This design was run with modified .lib files in place of the original ASAP7 PDK's. Gate delays, capacitances and power were changed (see the excerpt below), so these are not the results of the original ASAP7. The PDK's .lef, .gds and wire RC files are unchanged.

<file path="src/rtl/hv_pkg.sv">
// Shared types and sizing helpers for the hypervector bit collector.
package hv_pkg;

  localparam int HV_DIM_DEFAULT = 64;

  function automatic int cnt_w(input int dim);
    return $clog2(dim + 1);
  endfunction

  typedef enum logic {COLLECT, COMPLETE} hvc_state_t;

endpackage

</file>
<file path="src/rtl/hv_bit_collector.sv">
// Deserialises the neuron's bit stream into an HV_DIM frame while serially
// accumulating popcount, Hamming distance to ref_hv and fire count.
module hv_bit_collector
  import hv_pkg::*;
#(
  parameter int HV_DIM = HV_DIM_DEFAULT,
  parameter int CNT_W  = cnt_w(HV_DIM)
) (
  input  logic              clk,
  input  logic              rst_n,
  input  logic              frame_start,
  input  logic              bit_valid,
  input  logic              bit_in,
  input  logic              fire_in,
  input  logic [HV_DIM-1:0] ref_hv,
  output logic              in_ready,
  output logic              out_valid,
  input  logic              out_ready,
  output logic [HV_DIM-1:0] hv_out,
  output logic [CNT_W-1:0]  popcount,
  output logic [CNT_W-1:0]  hamming,
  output logic [CNT_W-1:0]  fire_count,
  output logic [7:0]        abort_cnt,
  output logic              drop_err
);

  localparam int              IDX_W = (HV_DIM > 1) ? $clog2(HV_DIM) : 1;
  localparam logic [IDX_W-1:0] LAST = IDX_W'(HV_DIM - 1);

  hvc_state_t         r_state;
  logic [IDX_W-1:0]   r_idx;
  logic [HV_DIM-1:0]  r_sh_hv;
  logic [CNT_W-1:0]   r_sh_pop, r_sh_ham, r_sh_fire;

  logic [IDX_W-1:0]   w_idx;
  logic [HV_DIM-1:0]  w_hv;
  logic [CNT_W-1:0]   w_pop, w_ham, w_fire;
  logic               w_last;

  assign in_ready = (r_state == COLLECT);

  // Next shadow contents for a COLLECT cycle: frame_start rewinds first, so a
  // bit accepted in the same cycle lands at bit 0 of the fresh frame.
  always_comb begin
    w_idx  = r_idx;
    w_hv   = r_sh_hv;
    w_pop  = r_sh_pop;
    w_ham  = r_sh_ham;
    w_fire = r_sh_fire;
    if (frame_start) begin
      w_idx = '0;
      if (r_idx != '0) begin
        w_hv   = '0;
        w_pop  = '0;
        w_ham  = '0;
        w_fire = '0;
      end
    end
    if (bit_valid) begin
      w_hv[w_idx] = bit_in;
      w_pop  = w_pop  + CNT_W'(bit_in);
      w_ham  = w_ham  + CNT_W'(bit_in ^ ref_hv[w_idx]);
      w_fire = w_fire + CNT_W'(fire_in);
    end
    w_last = bit_valid && (w_idx == LAST);
  end

  always_ff @(posedge clk or negedge rst_n) begin
    if (!rst_n) begin
      r_state    <= COLLECT;
      r_idx      <= '0;
      r_sh_hv    <= '0;
      r_sh_pop   <= '0;
      r_sh_ham   <= '0;
      r_sh_fire  <= '0;
      out_valid  <= 1'b0;
      hv_out     <= '0;
      popcount   <= '0;
      hamming    <= '0;
      fire_count <= '0;
      abort_cnt  <= '0;
      drop_err   <= 1'b0;
    end else begin
      if (out_valid && out_ready) out_valid <= 1'b0;
      if (bit_valid && !in_ready) drop_err <= 1'b1;
      case (r_state)
        COLLECT: begin
          if (frame_start && r_idx != '0 && abort_cnt != 8'hFF)
            abort_cnt <= abort_cnt + 8'd1;
          r_sh_hv   <= w_hv;
          r_sh_pop  <= w_pop;
          r_sh_ham  <= w_ham;
          r_sh_fire <= w_fire;
          r_idx     <= bit_valid ? w_idx + IDX_W'(1) : w_idx;
          if (w_last) r_state <= COMPLETE;
        end
        COMPLETE: begin
          // Refill may coincide with the consumer's handshake on the old frame.
          if (!out_valid || out_ready) begin
            out_valid  <= 1'b1;
            hv_out     <= r_sh_hv;
            popcount   <= r_sh_pop;
            hamming    <= r_sh_ham;
            fire_count <= r_sh_fire;
            r_sh_hv    <= '0;
            r_sh_pop   <= '0;
            r_sh_ham   <= '0;
            r_sh_fire  <= '0;
            r_idx      <= '0;
            r_state    <= COLLECT;
          end
        end
        default: r_state <= COLLECT;
      endcase
    end
  end

endmodule

</file>
<file path="config.mk">
export PLATFORM = asap7
export DESIGN_NAME = hv_bit_collector
export DESIGN_NICKNAME = d
export VERILOG_FILES = /design/src/rtl/hv_pkg.sv /design/src/rtl/hv_bit_collector.sv
export SDC_FILE = /design/constraint.sdc
export NUM_CORES = 1
export LEC_CHECK = 0
export ABC_AREA = 0
export BUFFER_PORTS_ARGS = -buffer_cell BUFx2_ASAP7_75t_R
export CAP_MARGIN = 30
export CELL_PAD_IN_SITES_DETAIL_PLACEMENT = 0
export CELL_PAD_IN_SITES_GLOBAL_PLACEMENT = 1
export CORE_UTILIZATION = 42
export CORNER = TC
export CTS_CLUSTER_DIAMETER = 8
export DETAILED_ROUTE_END_ITERATION = 6
export PLACE_DENSITY_LB_ADDON = 0.1
export SYNTH_ARGS = -nofsm -noshare
export SYNTH_HDL_FRONTEND = slang
export SYNTH_SLANG_ARGS = --single-unit
export TC_NLDM_LIB_FILES = /design/modified/asap7sc7p5t_AO_RVT_TT_nldm_211120.lib /design/modified/asap7sc7p5t_INVBUF_RVT_TT_nldm_220122.lib /design/modified/asap7sc7p5t_OA_RVT_TT_nldm_211120.lib /design/modified/asap7sc7p5t_SIMPLE_RVT_TT_nldm_211120.lib /design/modified/asap7sc7p5t_SEQ_RVT_TT_nldm_220123.lib
</file>
<file path="constraint.sdc">
# times in ps, capacitances in fF
create_clock -name clk -period 290 [get_ports clk]
set_input_delay 72.5 -clock clk [delete_from_list [all_inputs] [get_ports clk]]
set_output_delay 72.5 -clock clk [all_outputs]
set_load 2 [all_outputs]
</file>
<file path="asap7_excerpts/config.mk">
# Some lines of asap7/config.mk
# The design's config.mk overrides what is set with ?=.
export DONT_USE_CELLS          = *x1p*_ASAP7* *xp*_ASAP7*
export DONT_USE_CELLS          += SDF* ICG*
export MIN_ROUTING_LAYER       ?= M2
export MIN_CLK_ROUTING_LAYER   ?= M4
export MAX_ROUTING_LAYER       ?= M7
</file>
<file path="asap7_excerpts/tech.lef">
# Some lines of asap7/lef/asap7_tech_1x_201209.lef
LAYER M2
  TYPE ROUTING ;
  DIRECTION HORIZONTAL ;
  WIDTH 0.018 ;
  PITCH 0.045 0.036 ;
END M2
LAYER M3
  TYPE ROUTING ;
  DIRECTION VERTICAL ;
  PITCH 0.036 ;
  WIDTH 0.018 ;
END M3
LAYER M4
  TYPE ROUTING ;
  DIRECTION HORIZONTAL ;
  PITCH 0.048 ;
  WIDTH 0.024 ;
END M4
LAYER M5
  TYPE ROUTING ;
  DIRECTION VERTICAL ;
  PITCH 0.048 ;
  WIDTH 0.024 ;
END M5
LAYER M6
  TYPE ROUTING ;
  DIRECTION HORIZONTAL ;
  PITCH 0.064 ;
  WIDTH 0.032 ;
END M6
LAYER M7
  TYPE ROUTING ;
  DIRECTION VERTICAL ;
  PITCH 0.064 ;
  WIDTH 0.032 ;
  TYPE ROUTING ;
  DIRECTION VERTICAL ;
END M7
# Some lines of asap7/lef/asap7sc7p5t_28_R_1x_220121a.lef
SITE asap7sc7p5t
  CLASS CORE ;
  SIZE 0.054 BY 0.270 ;
END asap7sc7p5t
</file>
<file path="asap7_excerpts/setRC.tcl">
# Some lines of asap7/setRC.tcl
# kohm/um and fF/um, for estimates until the routed wires are extracted.
set_layer_rc -layer M2 -resistance 4.62311E-02 -capacitance 1.84542E-01
set_layer_rc -layer M3 -resistance 3.63251E-02 -capacitance 1.53955E-01
set_layer_rc -layer M4 -resistance 2.03083E-02 -capacitance 1.89434E-01
set_layer_rc -layer M5 -resistance 1.93005E-02 -capacitance 1.71593E-01
set_layer_rc -layer M6 -resistance 1.18619E-02 -capacitance 1.76146E-01
set_layer_rc -layer M7 -resistance 1.25311E-02 -capacitance 1.47030E-01
set_wire_rc -signal -resistance 3.23151E-02 -capacitance 1.73323E-01
set_wire_rc -clock -resistance 5.13971E-02 -capacitance 1.44549E-01
</file>
<file path="asap7_excerpts/modified/cells.lib">
/* modified .lib (not the original values) */
/* An excerpt, not the whole library; the values are the modified ones that the flow read. It holds,
   for a selection of cell families, the type with the most total area after synthesis of the first
   run. It also covers part of the worst setup path after layout of the first run. Delay tables are
   given for some arcs of that path, cut to the rows and columns near its slews and loads. Where
   several tables fit an arc's edges, the slowest sets its delay; tables that set no delay on this
   path are left out. Further tables are examples, with their first few index points only. Units and
   nominal conditions, the same in each file, are given once. Other cells, attributes and tables are
   omitted. */
/* /design/modified/asap7sc7p5t_AO_RVT_TT_nldm_211120.lib (modified) */
library (asap7sc7p5t_AO_RVT_TT_nldm_211120) {
  delay_model : table_lookup;
  capacitive_load_unit (1,ff);
  leakage_power_unit : "1pW";
  time_unit : "1ps";
  voltage_unit : "1V";
  input_threshold_pct_fall : 50;
  input_threshold_pct_rise : 50;
  nom_voltage : 0.7;
  output_threshold_pct_fall : 50;
  output_threshold_pct_rise : 50;
  slew_lower_threshold_pct_fall : 10;
  slew_lower_threshold_pct_rise : 10;
  slew_upper_threshold_pct_fall : 90;
  slew_upper_threshold_pct_rise : 90;
  lu_table_template (delay_template_7x7_x1) {
    variable_1 : input_net_transition;
    variable_2 : total_output_net_capacitance;
  }
  power_lut_template (power_template_7x7_x1) {
    variable_1 : input_transition_time;
    variable_2 : total_output_net_capacitance;
  }
  cell (AO21x1_ASAP7_75t_R) {
    area : 0.08748;
    pin (Y) {
      direction : output;
      function : "(A1 * A2) + (B)";
      timing () {
        related_pin : "B";
        timing_sense : positive_unate;
        timing_type : combinational;
        when : "(!A1 * A2)";
        cell_fall (delay_template_7x7_x1) {
          index_1 ("5, 10");
          index_2 ("0.72, 1.44");
          values ( \
            "16.2318, 18.6117", \
            "17.2056, 19.5857" \
          );
        }
      }
    }
    pin (A1) {
      direction : input;
      capacitance : 0.45038;
      rise_capacitance : 0.45038;
      fall_capacitance : 0.443458;
    }
    pin (A2) {
      direction : input;
      capacitance : 0.461716;
      rise_capacitance : 0.461716;
      fall_capacitance : 0.461384;
    }
    pin (B) {
      direction : input;
      capacitance : 0.462297;
      rise_capacitance : 0.457253;
      fall_capacitance : 0.462297;
    }
  }
  cell (AO32x1_ASAP7_75t_R) {
    area : 0.11664;
    leakage_power () {
      value : 73.7478;
    }
    pin (Y) {
      direction : output;
      function : "(A1 * A2 * A3) + (B1 * B2)";
      internal_power () {
        related_pin : "B2";
        when : "(!A1 * !A2 * !A3 * B1)";
        rise_power (power_template_7x7_x1) {
          index_1 ("5, 10");
          index_2 ("0.72, 1.44");
          values ( \
            "0.0729404, 0.0755859", \
            "0.0711484, 0.0737633" \
          );
        }
      }
    }
    pin (A1) {
      direction : input;
      capacitance : 0.406943;
      rise_capacitance : 0.403794;
      fall_capacitance : 0.406943;
    }
    pin (A2) {
      direction : input;
      capacitance : 0.337666;
      rise_capacitance : 0.337666;
      fall_capacitance : 0.334677;
    }
    pin (A3) {
      direction : input;
      capacitance : 0.376915;
      rise_capacitance : 0.376915;
      fall_capacitance : 0.373451;
    }
    pin (B1) {
      direction : input;
      capacitance : 0.358871;
      rise_capacitance : 0.358871;
      fall_capacitance : 0.35886;
    }
    pin (B2) {
      direction : input;
      capacitance : 0.324918;
      rise_capacitance : 0.324918;
      fall_capacitance : 0.320334;
    }
  }
}
/* /design/modified/asap7sc7p5t_INVBUF_RVT_TT_nldm_220122.lib (modified) */
library (asap7sc7p5t_INVBUF_RVT_TT_nldm_211120) {
  lu_table_template (delay_template_7x7_x1) {
    variable_1 : input_net_transition;
    variable_2 : total_output_net_capacitance;
  }
  power_lut_template (power_template_7x7_x1) {
    variable_1 : input_transition_time;
    variable_2 : total_output_net_capacitance;
  }
  cell (BUFx2_ASAP7_75t_R) {
    area : 0.0729;
    leakage_power () {
      value : 121.419;
    }
    pin (Y) {
      direction : output;
      function : "A";
      internal_power () {
        related_pin : "A";
        rise_power (power_template_7x7_x1) {
          index_1 ("5, 10");
          index_2 ("1.44, 2.88");
          values ( \
            "0.152938, 0.160252", \
            "0.14973, 0.156437" \
          );
        }
      }
    }
    pin (A) {
      direction : input;
      capacitance : 0.480851;
      rise_capacitance : 0.480851;
      fall_capacitance : 0.480807;
    }
  }
  cell (BUFx6f_ASAP7_75t_R) {
    area : 0.1458;
    pin (Y) {
      direction : output;
      function : "A";
      timing () {
        related_pin : "A";
        timing_sense : positive_unate;
        timing_type : combinational;
        cell_fall (delay_template_7x7_x1) {
          index_1 ("10, 20, 40");
          index_2 ("2.88, 5.76, 11.52");
          values ( \
            "13.2644, 14.9521, 17.7777", \
            "15.9453, 17.6092, 20.435", \
            "20.4553, 22.2017, 25.1257" \
          );
        }
      }
    }
    pin (A) {
      direction : input;
      capacitance : 1.08258;
      rise_capacitance : 1.08152;
      fall_capacitance : 1.08258;
    }
  }
  cell (INVx1_ASAP7_75t_R) {
    area : 0.04374;
    leakage_power () {
      value : 50.6472;
    }
    pin (Y) {
      direction : output;
      function : "!A";
      timing () {
        related_pin : "A";
        timing_sense : negative_unate;
        timing_type : combinational;
        cell_rise (delay_template_7x7_x1) {
          index_1 ("5, 10, 20");
          index_2 ("0.72, 1.44, 2.88");
          values ( \
            "6.00922, 8.56189, 13.5507", \
            "7.56844, 10.1058, 15.0622", \
            "10.0861, 13.2837, 18.4132" \
          );
        }
      }
    }
    pin (A) {
      direction : input;
      capacitance : 0.650924;
      rise_capacitance : 0.650924;
      fall_capacitance : 0.650629;
    }
  }
}
/* /design/modified/asap7sc7p5t_OA_RVT_TT_nldm_211120.lib (modified) */
library (asap7sc7p5t_OA_RVT_TT_nldm_211120) {
  lu_table_template (delay_template_7x7_x1) {
    variable_1 : input_net_transition;
    variable_2 : total_output_net_capacitance;
  }
  cell (OA21x2_ASAP7_75t_R) {
    area : 0.10206;
    leakage_power () {
      value : 158.262;
    }
    pin (Y) {
      direction : output;
      function : "(A1 * B) + (A2 * B)";
    }
    pin (A1) {
      direction : input;
      capacitance : 0.42156;
      rise_capacitance : 0.41583;
      fall_capacitance : 0.42156;
    }
    pin (A2) {
      direction : input;
      capacitance : 0.444517;
      rise_capacitance : 0.443782;
      fall_capacitance : 0.444517;
    }
    pin (B) {
      direction : input;
      capacitance : 0.435217;
      rise_capacitance : 0.435217;
      fall_capacitance : 0.429484;
    }
  }
  cell (OAI21x1_ASAP7_75t_R) {
    area : 0.11664;
    pin (Y) {
      direction : output;
      function : "(!A1 * !A2) + (!B)";
      timing () {
        related_pin : "A2";
        timing_sense : negative_unate;
        timing_type : combinational;
        cell_rise (delay_template_7x7_x1) {
          index_1 ("5, 10");
          index_2 ("0.72, 1.44");
          values ( \
            "7.74915, 9.87622", \
            "8.76817, 10.9012" \
          );
        }
      }
    }
    pin (A1) {
      direction : input;
      capacitance : 0.845424;
      rise_capacitance : 0.845424;
      fall_capacitance : 0.833758;
    }
    pin (A2) {
      direction : input;
      capacitance : 0.723898;
      rise_capacitance : 0.723898;
      fall_capacitance : 0.723841;
    }
    pin (B) {
      direction : input;
      capacitance : 0.950524;
      rise_capacitance : 0.948898;
      fall_capacitance : 0.950524;
    }
  }
}
/* /design/modified/asap7sc7p5t_SIMPLE_RVT_TT_nldm_211120.lib (modified) */
library (asap7sc7p5t_SIMPLE_RVT_TT_nldm_211120) {
  lu_table_template (delay_template_7x7_x1) {
    variable_1 : input_net_transition;
    variable_2 : total_output_net_capacitance;
  }
  cell (AND2x2_ASAP7_75t_R) {
    area : 0.08748;
    leakage_power () {
      value : 97.3609;
    }
    pin (Y) {
      direction : output;
      function : "(A * B)";
    }
    pin (A) {
      direction : input;
      capacitance : 0.352828;
      rise_capacitance : 0.352828;
      fall_capacitance : 0.343175;
    }
    pin (B) {
      direction : input;
      capacitance : 0.384215;
      rise_capacitance : 0.383998;
      fall_capacitance : 0.384215;
    }
  }
  cell (AND2x4_ASAP7_75t_R) {
    area : 0.1458;
    pin (Y) {
      direction : output;
      function : "(A * B)";
      timing () {
        related_pin : "A";
        timing_sense : positive_unate;
        timing_type : combinational;
        cell_rise (delay_template_7x7_x1) {
          index_1 ("20, 40");
          index_2 ("2.88, 5.76, 11.52");
          values ( \
            "23.2158, 26.9094, 33.382", \
            "27.0612, 30.871, 37.4072" \
          );
        }
      }
    }
    pin (A) {
      direction : input;
      capacitance : 0.746659;
      rise_capacitance : 0.746659;
      fall_capacitance : 0.730102;
    }
    pin (B) {
      direction : input;
      capacitance : 0.720084;
      rise_capacitance : 0.719379;
      fall_capacitance : 0.720084;
    }
  }
  cell (NAND2x1_ASAP7_75t_R) {
    area : 0.08748;
    leakage_power () {
      value : 68.4266;
    }
    pin (Y) {
      direction : output;
      function : "(!A) + (!B)";
      timing () {
        related_pin : "A";
        timing_sense : negative_unate;
        timing_type : combinational;
        cell_rise (delay_template_7x7_x1) {
          index_1 ("5, 10");
          index_2 ("0.72, 1.44");
          values ( \
            "6.64134, 8.53843", \
            "7.7392, 9.69856" \
          );
        }
      }
    }
    pin (A) {
      direction : input;
      capacitance : 0.851557;
      rise_capacitance : 0.851557;
      fall_capacitance : 0.820415;
    }
    pin (B) {
      direction : input;
      capacitance : 0.851685;
      rise_capacitance : 0.850405;
      fall_capacitance : 0.851685;
    }
  }
  cell (NOR2x1_ASAP7_75t_R) {
    area : 0.08748;
    leakage_power () {
      value : 76.3184;
    }
    pin (Y) {
      direction : output;
      function : "(!A * !B)";
      timing () {
        related_pin : "A";
        timing_sense : negative_unate;
        timing_type : combinational;
        cell_rise (delay_template_7x7_x1) {
          index_1 ("5, 10");
          index_2 ("0.72, 1.44");
          values ( \
            "5.98252, 7.79102", \
            "6.95173, 8.77451" \
          );
        }
      }
    }
    pin (A) {
      direction : input;
      capacitance : 0.771047;
      rise_capacitance : 0.742082;
      fall_capacitance : 0.771047;
    }
    pin (B) {
      direction : input;
      capacitance : 0.783229;
      rise_capacitance : 0.783229;
      fall_capacitance : 0.781327;
    }
  }
  cell (OR3x1_ASAP7_75t_R) {
    area : 0.08748;
    leakage_power () {
      value : 102.738;
    }
    pin (Y) {
      direction : output;
      function : "(A) + (B) + (C)";
      timing () {
        related_pin : "B";
        timing_sense : positive_unate;
        timing_type : combinational;
        cell_fall (delay_template_7x7_x1) {
          index_1 ("5, 10");
          index_2 ("0.72, 1.44, 2.88");
          values ( \
            "28.2531, 31.9601, 38.0554", \
            "29.4277, 33.1209, 39.2368" \
          );
        }
      }
    }
    pin (A) {
      direction : input;
      capacitance : 0.597424;
      rise_capacitance : 0.597424;
      fall_capacitance : 0.595306;
    }
    pin (B) {
      direction : input;
      capacitance : 0.558593;
      rise_capacitance : 0.54716;
      fall_capacitance : 0.558593;
    }
    pin (C) {
      direction : input;
      capacitance : 0.558881;
      rise_capacitance : 0.546383;
      fall_capacitance : 0.558881;
    }
  }
  cell (TIEHIx1_ASAP7_75t_R) {
    area : 0.04374;
    leakage_power () {
      value : 0.517331;
    }
    pin (H) {
      direction : output;
      function : "1";
    }
  }
  cell (XNOR2x2_ASAP7_75t_R) {
    area : 0.16038;
    leakage_power () {
      value : 272.018;
    }
    pin (Y) {
      direction : output;
      function : "(A * B) + (!A * !B)";
      timing () {
        related_pin : "A";
        timing_sense : positive_unate;
        timing_type : combinational;
        when : "B";
        cell_rise (delay_template_7x7_x1) {
          index_1 ("5, 10");
          index_2 ("1.44, 2.88, 5.76");
          values ( \
            "12.2893, 14.3633, 17.9249", \
            "12.9372, 15.0109, 18.5733" \
          );
        }
      }
    }
    pin (A) {
      direction : input;
      capacitance : 0.748944;
      rise_capacitance : 0.745663;
      fall_capacitance : 0.748944;
    }
    pin (B) {
      direction : input;
      capacitance : 0.724068;
      rise_capacitance : 0.724068;
      fall_capacitance : 0.643543;
    }
  }
}
/* /design/modified/asap7sc7p5t_SEQ_RVT_TT_nldm_220123.lib (modified) */
library (asap7sc7p5t_SEQ_RVT_TT_nldm_220123) {
  lu_table_template (delay_template_7x7) {
    variable_1 : input_net_transition;
    variable_2 : total_output_net_capacitance;
  }
  power_lut_template (passive_power_template_7x1) {
    variable_1 : input_transition_time;
  }
  cell (DFFASRHQNx1_ASAP7_75t_R) {
    area : 0.37908;
    leakage_power () {
      value : 201.988;
    }
    pin (QN) {
      direction : output;
      function : "IQN";
      timing () {
        related_pin : "CLK";
        timing_sense : non_unate;
        timing_type : rising_edge;
        cell_fall (delay_template_7x7) {
          index_1 ("10, 20");
          index_2 ("5.76, 11.52, 23.04");
          values ( \
            "44.4822, 56.1568, 77.0942", \
            "46.2984, 57.9739, 78.9118" \
          );
        }
      }
    }
    pin (CLK) {
      direction : input;
      capacitance : 0.416609;
      rise_capacitance : 0.416609;
      fall_capacitance : 0.414986;
      internal_power () {
        when : "(!D * !RESETN * !SETN * !QN)";
        rise_power (passive_power_template_7x1) {
          index_1 ("5, 10, 20");
          values ( \
            "0.331097, 0.327494, 0.321443" \
          );
        }
      }
    }
    pin (D) {
      direction : input;
      capacitance : 0.505511;
      rise_capacitance : 0.505511;
      fall_capacitance : 0.50288;
    }
    pin (RESETN) {
      direction : input;
      capacitance : 0.665811;
      rise_capacitance : 0.665811;
      fall_capacitance : 0.663592;
    }
    pin (SETN) {
      direction : input;
      capacitance : 0.971505;
      rise_capacitance : 0.969516;
      fall_capacitance : 0.971505;
    }
    ff (IQN,IQNN) {
      clear : "!SETN";
      clocked_on : "CLK";
      next_state : "!D";
      preset : "!RESETN";
    }
  }
}
</file>
# results with the modified .lib
Use of the excerpt's cells after synthesis of the first run.
Cells by type: DFFASRHQNx1 (count 187, total area 70.888 sq um); BUFx2 (count 241, total area 17.569 sq um); AO32x1 (count 121, total area 14.113 sq um); OR3x1 (count 149, total area 13.035 sq um); OA21x2 (count 90, total area 9.185 sq um); INVx1 (count 192, total area 8.398 sq um); AO21x1 (count 40, total area 3.499 sq um); NAND2x1 (count 37, total area 3.237 sq um); AND2x2 (count 32, total area 2.799 sq um); XNOR2x2 (count 10, total area 1.604 sq um); OAI21x1 (count 8, total area 0.933 sq um); NOR2x1 (count 9, total area 0.787 sq um); AND2x4 (count 1, total area 0.146 sq um); BUFx6f (count 1, total area 0.146 sq um); TIEHIx1 (count 1, total area 0.044 sq um); types not in the excerpt (18) (count 122, total area 14.667 sq um); total (count 1241, total area 161.051 sq um).

Slew, load and delay along the final worst setup path of the first run. Extracted parasitics: loads include the wires, and delays are computed at the effective capacitance, not at the whole load.

Kind: register to register. Launch clock arrival: 60.3 ps.

Arc by arc: DFFASRHQNx1 (arc CLK -> QN, transitions rise -> fall, wire delay to the input 0.0 ps, input slew 12.1 ps, fanout 7, load 6.31 fF, arc delay 45.2 ps, arrival at the output 105.5 ps); BUFx6f (arc A -> Y, transitions fall -> fall, wire delay to the input 2.0 ps, input slew 34.9 ps, fanout 5, load 3.70 fF, arc delay 19.6 ps, arrival at the output 127.1 ps); AND2x4 (arc A -> Y, transitions fall -> fall, wire delay to the input 0.4 ps, input slew 7.7 ps, fanout 1, load 0.51 fF, arc delay 18.2 ps, arrival at the output 145.7 ps); AO21x1 (arc B -> Y, transitions fall -> fall, wire delay to the input 0.0 ps, input slew 6.1 ps, fanout 1, load 0.69 fF, arc delay 16.3 ps, arrival at the output 162.1 ps); AO32x1 (arc B2 -> Y, transitions fall -> fall, wire delay to the input 0.1 ps, input slew 7.6 ps, fanout 1, load 0.72 fF, arc delay 22.9 ps, arrival at the output 185.1 ps); OR3x1 (arc B -> Y, transitions fall -> fall, wire delay to the input 0.1 ps, input slew 9.2 ps, fanout 1, load 0.65 fF, arc delay 28.9 ps, arrival at the output 214.0 ps); AO22x2 (arc B1 -> Y, transitions fall -> fall, wire delay to the input 0.1 ps, input slew 11.6 ps, fanout 4, load 2.70 fF, arc delay 24.1 ps, arrival at the output 238.2 ps); BUFx3 (arc A -> Y, transitions fall -> fall, wire delay to the input 0.3 ps, input slew 12.6 ps, fanout 1, load 0.80 fF, arc delay 13.7 ps, arrival at the output 252.2 ps); OAI21x1 (arc A2 -> Y, transitions fall -> rise, wire delay to the input 0.1 ps, input slew 5.0 ps, fanout 2, load 1.35 fF, arc delay 9.6 ps, arrival at the output 261.9 ps); AND2x4 (arc A -> Y, transitions rise -> rise, wire delay to the input 0.1 ps, input slew 21.8 ps, fanout 4, load 3.28 fF, arc delay 24.0 ps, arrival at the output 285.9 ps); AND5x2 (arc A -> Y, transitions rise -> rise, wire delay to the input 0.4 ps, input slew 13.1 ps, fanout 1, load 0.59 fF, arc delay 31.8 ps, arrival at the output 318.1 ps); AO221x1 (arc C -> Y, transitions rise -> rise, wire delay to the input 0.1 ps, input slew 13.9 ps, fanout 1, load 0.59 fF, arc delay 15.8 ps, arrival at the output 334.0 ps).

Arrival: 334.0 ps. Data required time: 340.3 ps. Setup slack: 6.3 ps.

# results with the modified .lib
==> results.md, run 1 <==
* CTS root buf: BUFx4
* Slew Viols, Final at 0
* Layout Area Growth over Synthesis at 12.0%
* Largest net degree at the start of global routing at 83
* GP Congestion at 0.569
* Hold Fails Final Rpt at 0
* Min cycle time layout at 284 ps
* Avg WL per Cell at 2.51 um
* Minimum setup slack in the final design at 6.26 ps
* Period utilization at 97.8%
* Post-Synthesis Cells at 1,241
* CP Capture Type: register
* Register area share after synthesis at 44.0%
* Synth area leaders: DFFASRHQNx1 (44%), BUFx2 (11%), AO32x1 (8.8%)
* Crit path max fanout at 7
* Commonest non-fill, non-tap cell in the layout: INVx1
* ANT cells at 0
* Leakage power at 104 nW
* Initial DRC Count at 388
* Final wirelength at 4.02 mm
* Die height at 21.6 um
* Max-Cap Viols at 0
* TritonCTS Buffers at 17
* Synth Flop Type: DFFASRHQNx1
* Status: finished clean
* CTS H-tree lvls at 4
* Slew of the pin with the lowest slew margin at 196 ps
* M2 WL at 1.67 mm
* Setup TNS at 0 ps
* Post-CTS Hold Buffers at 0
* YS warnings at 1
* Ports at 167
* Rows at 72
* Synth top area share at 44.0%
* Fin cells at 1,599
* Worst-Skew Late Latency at 63 ps
* Endpoints failing setup at 0
* First-pass GRT wire length at 6.01 mm
* CTS tree: done
* WHS at 22.6 ps
* FF+latch count, synth at 187
* DRC Markers at 0
* Pwr dens at 14,700 nW/um2
* WP data arrival at 334 ps
* Vias at 12,200
* Total core area at 380 um2
* DP Worst Slack at -25.7 ps
* Syn_area_per_cell at 0.130 um2
* Synthesized cell area at 161 um2
* DP Area at 175 um2
* Startpoint Class: register
* Worst EP required at 340 ps
* Layout Nets at 1,513
* Worst Skew at 5.33 ps
* CTS max path bufs at 2
* FMAX at 3.52 GHz
* RSZ-0062 raised after global routing: no
* M3 wire length at 1.84 mm
* CTS Sinks at 187
* Critical path class: reg -> reg
* Synth area leader: DFFASRHQNx1
* Post-route ant nets at 0
* Vias per inst at 7.60
* Max_slew headroom at 38.6%
* Total gr overflow at 0
* Async SR Flop Fraction at 100%
* Die ar. at 466 um2
* Synth cell types at 33
* Maximum vdd drop at 4280 uV
* DIE WIDTH at 21.6 um
* Hpwl dp at 2.74 mm
* Total GRT Usage at 10.4%
* IO Port Bufs at 166
* Clock transition at path regs at 12 ps
* Commonest cells after routing, fill and taps aside: INVx1 (191), DFFASRHQNx1 (187), TIEHIx1 (187), BUFx2 (168), OR3x1 (149)
* M4 WL at 436 um
* Worst hold-check path type: in -> async
* Share of layout cells above drive strength 1 at 29.0%
* Inst Count DP at 1,563
* Starting Density at 42.4%
* DRT Pass-1 Iters at 4
* Vias in the first global route at 10,400
* Final Cell Area at 180 um2
cells in the mapped netlist, drive strengths merged (10+ instances only):
master and n:
BUF 244, INV 193, DFFASRHQN 187, OR3 149, AO32 121, OA21 90, AO22 44, AO21 40
NAND2 37, AND2 33, AND3 20, OR4 10, XNOR2 10
per-stage QoR:
step / total power [mW] / utilization [%]
floorplan: 1.93 / -
global placement: 2.08 / 45.9
detailed placement: 2.08 / 45.9
CTS: 2.66 / 47.4
global route: 2.74 / 47.5
finish: 2.64 / 47.5
registers in the layout (all words and copies together) (netlist names):
signal,cells
abort_cnt,8
drop_err,1
fire_count,7
hamming,7
hv_out,64
out_valid,1
popcount,7
r_idx,6
r_sh_fire,7
r_sh_ham,7
r_sh_hv,64
r_sh_pop,7
r_state,1
critical path: stages, from the launching register on:
cell and delay [ps]:
DFFASRHQNx1 45, BUFx6f 20, AND2x4 18, AO21x1 16, AO32x1 23, OR3x1 29
AO22x2 24, BUFx3 14, OAI21x1 10, AND2x4 24, AND5x2 32, AO221x1 16
final timing paths:
path,start,to,slack [ps],cells after the start
max,r_idx[0],r_sh_ham[2],6,11
min,rst_n,abort_cnt[5],23,1
max reg2reg,r_idx[0],r_sh_ham[2],6,11
min reg2reg,r_sh_ham[5],r_sh_ham[5],34,1
max in group asynchronous,rst_n,r_sh_hv[49],171,2
min in group clk,r_sh_ham[5],r_sh_ham[5],34,1
what timing repair did:
item / CTS / global route
setup buffers: 0 / 2
gates resized for setup: 0 / 2
hold endpoints to repair: 0 / 0
setup endpoints to repair: 0 / 4
logic make-up after synthesis:
logic type | share of synthesized area, %
xor gates and xnor gates | 0.996
buffers and inverters | 16.4
other | 0.0272
and+or+nand+nor | 15.3
DFF | 44.0
AOI/OAI and AO/OA | 23.3
layout make-up:
class                           instances  area [um2]
Multi-Input combinational cell        616        64.0
Sequential cell                       187        70.9
Inverter                              193        8.47
Tie cell                              187        8.18
Clock inverter                         10       0.802
Timing Repair Buffer                  240        19.2
Tap cell                              144        4.20
Clock buffer                           22        4.58
Fill cell                            2087         200
routing by layer:
metal  up-vias  part of all wire [%]  track usage [%]
M7           -                     0                0
M6           0                     0                0
M5           0                   1.9             2.07
M4          90                    11             3.62
M3         818                    46             18.9
M2        6879                    42             26.6
M1        4369                     -                -
power breakdown:
part / switching [mW] / internal (mW) / total, mW
sequential: 0.0786 / 1.12 / 1.20
combinational: 0.481 / 0.382 / 0.863
clock: 0.281 / 0.303 / 0.584
Power figures use the tool's default switching activity.
==> run 2: changes to the inputs <==
Settings changed: CORE_ASPECT_RATIO set to 0.9.
# results with the modified .lib
==> run 2 against run 1 <==
Compared with the run above:
- clock skew increased by 0.066 ps
- first-iteration DRC count decreased by 24%
- via count decreased by 1.2%
- maximum frequency increased by 0.56%
- sequential share of layout area increased by 0.13 points
- highest routed layer unchanged
- flip-flop and latch count unchanged
==> results.md, run 2 (synthesis gave the netlist of run 1 again) <==
* Post-route ant nets at 0 (unchanged)
* Final Cell Area at 180 um2 (-0.34%)
* Die height at 20.6 um (-4.7%)
* Slew Viols, Final at 0 (unchanged)
* M2 WL at 1.69 mm (+1.4%)
* Worst hold-check path type: in -> async
* Hpwl dp at 2.69 mm (-1.9%)
* CTS H-tree lvls at 4 (unchanged)
* First-pass GRT wire length at 5.89 mm (-2.0%)
* Period utilization at 97.3% (-0.55 points)
* Vias at 12,000 (-1.2%)
* Clock transition at path regs at 12 ps (about the same)
* CP Capture Type: register
* DRT Pass-1 Iters at 4 (unchanged)
* Status: finished clean
* GP Congestion at 0.560 (-1.6%)
* Worst EP required at 338 ps (-2 ps)
* M3 wire length at 1.70 mm (-7.7%)
* Endpoints failing setup at 0 (unchanged)
* Pwr dens at 14,500 nW/um2 (-0.99%)
* Total core area at 378 um2 (-0.60%)
* Commonest cells after routing, fill and taps aside: INVx1 (191), DFFASRHQNx1 (187), TIEHIx1 (187), BUFx2 (167), OR3x1 (149)
* Starting Density at 42.6% (+0.26 points)
* CTS tree: done
* Avg WL per Cell at 2.45 um (-2.7%)
* Worst Skew at 5.39 ps (+0.0655 ps)
* Largest registers: hv_out x64, r_sh_hv x64, abort_cnt x8
* Critical path class: reg -> reg
* Die ar. at 466 um2 (about the same)
* Post-CTS Hold Buffers at 0 (unchanged)
* M4 WL at 431 um (-1.1%)
* Fin cells at 1,587 (-0.75%)
* DIE WIDTH at 22.6 um (+4.9%)
* Crit path max fanout at 16 (+9)
* DRC Markers at 0 (unchanged)
* Design Power at 2.61 mW (-1.3%)
* WP data arrival at 330 ps (-4 ps)
* Max-Cap Viols at 0 (unchanged)
* Min cycle time layout at 282 ps (-1.59 ps)
* Hold Fails Final Rpt at 0 (unchanged)
* Share of layout cells above drive strength 1 at 28.8% (-0.20 points)
* Maximum vdd drop at 4950 uV (+16%)
* Total gr overflow at 0 (unchanged)
* FMAX at 3.54 GHz (+0.56%)
* IO Port Bufs at 166 (unchanged)
* Total GRT Usage at 9.89% (-0.46 points)
* TritonCTS Buffers at 17 (unchanged)
* CTS max path bufs at 2 (unchanged)
* Max Used Layer: M5
* Largest net degree at the start of global routing at 78 (-6.0%)
* RSZ-0062 raised after global routing: no
* CTS Sinks at 187 (unchanged)
* ANT cells at 0 (unchanged)
* Startpoint Class: register
* Commonest non-fill, non-tap cell in the layout: INVx1
* Leakage power at 103 nW (about the same)
* Vias per inst at 7.57 (-0.40%)
* Worst-Skew Late Latency at 62 ps (about the same)
* Slew of the pin with the lowest slew margin at 179 ps (-17.4 ps)
* Inst Count DP at 1,554 (-0.58%)
* Final wirelength at 3.88 mm (-3.4%)
* Rows at 68 (-5.6%)
* Layout Nets at 1,510 (-0.20%)
* Ports at 167 (unchanged)
* DP Area at 174 um2 (about the same)
* Layout Area Growth over Synthesis at 11.6%
* Max_slew headroom at 44.1% (+5.5 points)
* Initial DRC Count at 293 (-24%)
* Vias in the first global route at 10,300 (-0.90%)
* CTS root buf: BUFx4
-- run 2: worst max-delay path, cell delays in order, from the launching register on --
cell and delay [ps]:
DFFASRHQNx1 41, BUFx6f 20, AND2x2 21, AO21x1 17, AO221x1 22, OR3x1 29, AO22x2 22, BUFx3 14
OAI21x1 10, AND2x4 25, AND5x2 32, AO221x1 16
-- run 2: metal layers --
layer	GRT usage, %	vias to the layer above
M6	0	0
M7	0	-
M5	1.56	0
M2	26.5	6756
M4	3.68	90
M3	17.2	808
M1	-	4362
-- run 2: per-stage QoR --
step	hold slack (ps)	setup slack (ps)	util, %	TNS [ps]
5_1_grt	27.2	0.623	47.6	0
6_report	29.8	7.85	47.6	0
2_1_floorplan	32.5	-13.1	-	-23.7
3_3_place_gp	34.2	-18.6	46.2	-87.2
3_5_place_dp	33.9	-22.5	46.2	-110
4_1_cts	29.3	8.86	47.5	0
-- run 2: area by class of cell --
cell class / instances / area [um2]
inverter: 193 / 8.47
sequential: 187 / 70.9
fill: 2096 / 198
tap: 136 / 3.97
multi-input combinational: 616 / 63.9
clock buffer: 24 / 4.53
timing repair buffer: 237 / 19.2
tie: 187 / 8.18
clock inverter: 7 / 0.583
-- run 2: what timing repair did --
item,4_1_cts,5_1_grt
setup buffers,0,2
endpoints found under the setup margin,0,2
resized for setup,0,1
-- run 2: power by group --
part	internal (mW)	switching, mW
registers	1.12	0.0766
logic	0.381	0.472
clock network	0.291	0.269
-- run 2: worst paths after layout --
| path | from | to | slack, ps | cells after the start |
|---|---|---|---|---|
| worst min-delay path | rst_n | hv_out[54] | 30 | 1 |
| worst max-delay path | r_idx[0] | r_sh_ham[2] | 8 | 11 |
| min in group clk | r_sh_pop[6] | r_sh_pop[6] | 34 | 1 |
| worst max register to register | r_idx[0] | r_sh_ham[2] | 8 | 11 |
| worst min register to register | r_sh_pop[6] | r_sh_pop[6] | 34 | 1 |
| max in group asynchronous | rst_n | r_sh_pop[0] | 176 | 2 |
